**config.mk**
```make
export PLATFORM = ihp-sg13g2
export DESIGN_NAME = wb_regfile
export DESIGN_NICKNAME = d
export VERILOG_FILES = /design/src/rtl/wb_regfile.sv
export SDC_FILE = /design/constraint.sdc
export NUM_CORES = 2
export LEC_CHECK = 0
export BUFFER_PORTS_ARGS = -buffer_cell sg13g2_buf_2
export CAP_MARGIN = 40
export CELL_PAD_IN_SITES_DETAIL_PLACEMENT = 0
export CELL_PAD_IN_SITES_GLOBAL_PLACEMENT = 1
export CORE_MARGIN = 18
export CORE_UTILIZATION = 52
export DETAILED_ROUTE_END_ITERATION = 10
export PLACE_DENSITY = 0.86
export SYNTH_ARGS = -nofsm -noshare
export SYNTH_HDL_FRONTEND = slang
export SYNTH_SLANG_ARGS = --single-unit
```
**constraint.sdc**
```tcl
create_clock -name clk -period 1.7 [get_ports clk]
set_input_delay 0.255 -clock clk [delete_from_list [all_inputs] [get_ports clk]]
set_output_delay 0.255 -clock clk [all_outputs]
set_load 0.05 [all_outputs]
```
**src/rtl/wb_regfile.sv**
```systemverilog
// ---------------------------------------------------------------------------
// wb_regfile -- MIPS general-purpose register file. This is the receiving end
// of the writeback interface.
//
// The writeback stage supplies the RegWrite bit, the destination register
// number and the selected write data. Decode reads operands through two
// combinational ports (rs, rt). A value that is being written back in the
// current cycle is forwarded onto those ports. A debug port shows committed
// state only, and wr_count counts every write that actually retired.
//
// Ports:
//   clk        rising-edge clock
//   rst        synchronous active-high reset (clears registers and counter)
//   regwrite   write enable from MEM/WB
//   write_reg  destination register number
//   writedata  data from the writeback mux
//   rs, rt     decode read addresses
//   readdat1   contents of rs, with same-cycle bypass
//   readdat2   contents of rt, with same-cycle bypass
//   dbg_addr   debug read address
//   dbg_data   committed contents of dbg_addr (no bypass)
//   wr_count   committed, non-discarded writes since reset (wraps at 2^32)
// ---------------------------------------------------------------------------
module wb_regfile #(
  parameter int NREGS    = 32,
  parameter int DW       = 32,
  parameter int ZERO_REG = 1
) (
  input  logic          clk,
  input  logic          rst,
  input  logic          regwrite,
  input  logic [4:0]    write_reg,
  input  logic [DW-1:0] writedata,
  input  logic [4:0]    rs,
  input  logic [4:0]    rt,
  input  logic [4:0]    dbg_addr,
  output logic [DW-1:0] readdat1,
  output logic [DW-1:0] readdat2,
  output logic [DW-1:0] dbg_data,
  output logic [31:0]   wr_count
);

  localparam int AW = $clog2(NREGS);

  logic [DW-1:0] mem_reg [NREGS];
  logic [31:0]   wr_count_reg;
  logic          wr_en;
  logic          bypass_en;

  // A write to r0 is dropped entirely when r0 is hardwired. Such a write
  // neither stores data nor counts as retired.
  assign wr_en     = regwrite && !((ZERO_REG != 0) && (write_reg == 5'd0));
  // Reset has priority over a write in the same cycle, so it also disables
  // forwarding. During reset the ports show what is actually stored.
  assign bypass_en = regwrite && !rst;

  always_ff @(posedge clk) begin
    if (rst) begin
      for (int i = 0; i < NREGS; i++) begin
        mem_reg[i] <= '0;
      end
      wr_count_reg <= '0;
    end else if (wr_en) begin
      mem_reg[write_reg[AW-1:0]] <= writedata;
      wr_count_reg               <= wr_count_reg + 32'd1;
    end
  end

  // The zero check comes first so that a hardwired r0 never forwards data.
  // After that, a matching in-flight write overrides the stored value.
  function automatic logic [DW-1:0] port_read(input logic [4:0] addr,
                                              input logic       use_bypass);
    if ((ZERO_REG != 0) && (addr == 5'd0))
      return '0;
    else if (use_bypass && bypass_en && (addr == write_reg))
      return writedata;
    else
      return mem_reg[addr[AW-1:0]];
  endfunction

  assign readdat1 = port_read(rs, 1'b1);
  assign readdat2 = port_read(rt, 1'b1);
  assign dbg_data = port_read(dbg_addr, 1'b0);
  assign wr_count = wr_count_reg;

endmodule

```
# Word level (Yosys, flattened, before mapping)
# Memory sizes are Yosys's and may differ from the RTL's.
# Index checks and enable logic that the tools add are counted.
[classes]
n_addsub = 1
n_eq_ne = 2
mux = 13
reduce_logical = 11
[ops]
columns = ["operator", "count"]
rows = [
  ["2-to-1 mux 32 bit", 6],
  ["adder 32 x 1 -> 32 bit, second input constant", 1],
  ["OR reduction 32 bit", 1],
  ["zero test 5 bit", 4],
  ["== test 5 bit", 2],
  ["2-to-1 mux 1 bit", 6],
  ["2-to-1 mux 5 bit", 1],
  ["logical AND 1 bit", 4],
  ["zero test 1 bit", 2],
]
[totals]
ff_bits = 32
ramBits = 1024
out_inout_bits = 128
wordCells = 29
memories = 1
[mem_list]
columns = ["name", "words", "width", "read_ports", "rd_ports_with_merged_regs", "wr", "line_no", "rtl"]
rows = [
  ["mem_reg", 32, 32, 3, 0, 32, "45", "logic [DW-1:0] mem_reg [NREGS];"],
]

# Longest topological paths before layout
[depth]
word_depth = 8
ltp_mapped = 11
mapped_depth_nobuf = 6

# Worst setup path before layout
# No wires, ideal clock.
[synth_path]
path_type = "input to output"
startpoint = "input port rt[0]"
endpoint = "output port readdat2[10]"
arrival_ns = 1.509
path_slack_ns = -0.064
stages = 8
n_path_buf = 5
path_cell_list = "buf_2 -> buf_4 -> buf_4 -> buf_8 -> buf_4 -> mux4_1 -> a221oi_1 -> o21ai_1"
[synth_via]
elab_chain_cells = 4
word_cells_on_any_way = 6
cone_classes = "eq/ne: 1; mux: 2; reduce/logical: 2; memory: 1"
[synth_rtl]
columns = ["element", "line_no", "rtl"]
rows = [
  ["from (decl)", "35", "input logic [4:0] rt,"],
  ["branches (longest 3 deep; another with memory (32 x 32 bit))", "--", ""],
  ["2-to-1 mux 32 bit *", "73", "if ((ZERO_REG != 0) && (addr == 5'd0))"],
  ["to (decl)", "38", "output logic [DW-1:0] readdat2,"],
]
# Mark *: on every way between the ends.

==> run_results.csv <==
group,metric,value,unit
run_status,status,"finished, violations left",
run_status,violations,"max-fanout violations, negative setup slack",
logic_synthesis,yosys-top-cells-area,"dfrbpq_1 38%, mux4_1 19%, o21ai_1 7.4%, buf_1 7.3%, nand2b_1 7.2%",
logic_synthesis,synth_seq_cells,1024,
die,chipWidth,539,um
sta,timing.final.crit_share,1.27,
die,start_util,0.525,
route,wl,385000,um
min_path,whs_endpoint,"mem_reg[17][22]",
clock_network,tritoncts,"built",
critical_path,ff2ff_path_depth,8,
sta,max_freq,0.464,GHz
clock_network,cts_buffers,177,
clock_network,clk_pin_slew,30,ps
clock_network,cts_sinks,1024,
critical_path,reg2reg_to,"wr_count[23]",
critical_path,cpMaxStageDelayCell,"a221oi_1",
critical_path,critPathMaxStageDelay,420,ps
critical_path,arrival,1900,ps
power_and_ir_drop,finalPower,63.4,mW
sta,finClkSkew,27.2,ps
global_routing,grt_pass1_wl,533000,um
placement,dp.final_hpwl,289000,um
critical_path,worst_setup_path_start_kind,"flop",
die,rows,132,
power_and_ir_drop,ir_drop,18500,uV
finish,largest_reg_flops,992,
die,nWellTaps,0,
logic_synthesis,ys_warn_count,1,
clock_network,cts_max_level,5,
finish,area_growth,24.2,%
logic_synthesis,yosysTopAreaCell,"dfrbpq_1",
min_path,hold_start,"writedata[22]",
global_routing,grt_pass1_vias,60150,
power_and_ir_drop,powerDensity,388,nW/um2
clock_network,clock_latency,440,ps
critical_path,worst-setup-path-type,"flop to output port",
sta,final_hold_viol_count,0,
logic_synthesis,yosys_most_used_dff,"dfrbpq_1",
placement,place_area,147000,um2
finish,stdcell_area,164000,um2
finish,drive_above_1_share,0.200,
critical_path,end_kind,"output port",
placement,port_buffers,182,
finish,nFillCells,11296,
route,dr.pass1.iters,5,
global_routing,grt_max_degree,17,
finish,antenna_cells,0,
sta,finalSetupViolCount,76,
sta,maxSlewHeadroom,0.797,
logic_synthesis,netlist_area,132000,um2
placement,gp_congestion,0.538,
global_routing,grt_antenna_before_repair,2,
critical_path,crit_chain,"mux4_1, mux2_1, a221oi_1, o21ai_1, buf_4, buf_8",
power_and_ir_drop,p_leak,6990,nW
critical_path,required,1440,ps
global_routing,gr-usage-all-layers,0.163,
clock_network,clock_path_buffers,4,
sta,worst_slack,-457,ps
route,vias,64130,
logic_synthesis,ys_seq_area_frac,0.381,
run,max_cap_viol_count,0,
min_path,hold_path.class,"input port to flop",
route,drc_errors,0,
die,ios,183,
global_routing,grt-ovfl-total,0,
critical_path,r2r_setup_slack,230,ps
finish,finalNetCount,9176,
route,antenna_left,0,
logic_synthesis,synth_common_cells,"1322 x buf_1, 1227 x nand2_1, 1071 x o21ai_1",
route,drt_iter0_drc,6601,
logic_synthesis,yosys.area.top_type_share,0.381,
route,wl_per_cell,42.2,um
critical_path,reg2reg_from,"wr_count[14]",
sta,worstMarginPinSlew,508,ps
critical_path,critPathLaunch,"mem_reg[15][6]",
logic_synthesis,yosysMostFrequentCell,"buf_1",
clock_network,cts-root-buf,"buf_16",
min_path,min_path_cells,3,
sta,drv_fanout,1,
logic_synthesis,yosysUniqueCellTypes,38,
die,coreArea,251000,um2
logic_synthesis,synth_cells,7782,
sta,min_period,2160,ps
route,vias_per_cell,7.03,
die,die_height,539,um
die,die_area,291000,um2
sta,rsz0062_at_grt,"yes",
critical_path,cp_max_fo,4,
sta,maxSlewViolCount,0,
logic_synthesis,avgSynthCellArea,16.9,um2
how the worst max path moves through the flow:
stage          cells after the start           to  slack [ps]
4_1_cts                            6  readdat2[6]        -500
3_3_place_gp                      11  readdat1[6]        -750
2_1_floorplan                      9  readdat2[2]         -20
6_report                           6  readdat2[6]        -460
5_1_grt                            8  readdat1[6]        -540
3_5_place_dp                      11  readdat1[6]        -810
worst max-delay path: cells and delay by family, from the launching register on:
kind | cells | cell delay (ps)
AOI/OAI and AO/OA | 2 | 710
muxes | 2 | 330
buffers and inverters | 2 | 230
DFF | 1 | 210
report_power, final:
group	internal (mW)	switching, mW
clock network	15.2	8.15
registers	32.9	0.124
logic	3.91	3.14
timing repair:
item / CTS / global route
pin swaps: 200 / 204
endpoints found under the hold margin: 42 / 6
resized for setup: 759 / 303
hold buffers: 18 / 3
endpoints found under the setup margin: 96 / 136
setup buffers: 151 / 150
layout make-up:
type	instances	area, um2	share of cell area
flip-flops and latches	1024	50800	0.310
inverters	36	218	0.00133
tie cells	1024	7430	0.0454
repair buffers	1937	31400	0.192
clock buffers	177	8030	0.0491
multi-input cells	4921	65800	0.402
per-layer routing:
metal / wire (um) / vias up / GRT usage
Metal1: - / 29379 / -
Metal2: 173000 / 30380 / 0.377
Metal3: 168000 / 4211 / 0.261
Metal4: 40900 / 160 / 0.0255
Metal5: 1970 / - / 0.00187
through the flow:
stage	hold slack, ps	worst slack (ps)	cells	utilization	setup TNS (ps)
after floorplan	351	-18.6	8805	-	-216
after global placement	310	-748	8666	0.586	-156330
after detailed placement	315	-806	8667	0.586	-159360
after CTS	0.225	-505	9001	0.642	-18440
after global routing	32.9	-539	9119	0.652	-26750
final	86.6	-457	9119	0.652	-16180
logic make-up after synthesis:
| family | after synthesis | share of synthesized area |
|---|---|---|
| AOI/OAI and AO/OA | 1382 | 0.102 |
| and+or+nand+nor | 2573 | 0.162 |
| other | 1 | 0.0000551 |
| buffers and inverters | 1836 | 0.123 |
| xor gates and xnor gates | 40 | 0.00441 |
| DFF | 1024 | 0.381 |
| muxes | 926 | 0.229 |
layout by cell type, fill, tap and decap left out, types with 22 or more instances in the layout:
| master | netlist | final |
|---|---|---|
| a221oi_1 | 98 | 98 |
| a22oi_1 | 182 | 182 |
| buf_1 | 1322 | 735 |
| buf_16 | 1 | 364 |
| buf_2 | 213 | 323 |
| buf_4 | 205 | 170 |
| buf_8 | 59 | 501 |
| dfrbpq_1 | 1024 | 699 |
| dfrbpq_2 | 0 | 325 |
| inv_1 | 34 | 32 |
| mux2_1 | 258 | 235 |
| mux2_2 | 0 | 23 |
| mux4_1 | 668 | 668 |
| nand2_1 | 1227 | 1203 |
| nand2_2 | 6 | 30 |
| nand2b_1 | 1039 | 1036 |
| nand3_1 | 96 | 96 |
| nand4_1 | 43 | 43 |
| nor2_1 | 46 | 41 |
| nor2_2 | 35 | 40 |
| o21ai_1 | 1071 | 1071 |
| tiehi | 1 | 1024 |
| xor2_1 | 22 | 22 |
Note: power is estimated with default switching activity, not from simulation.
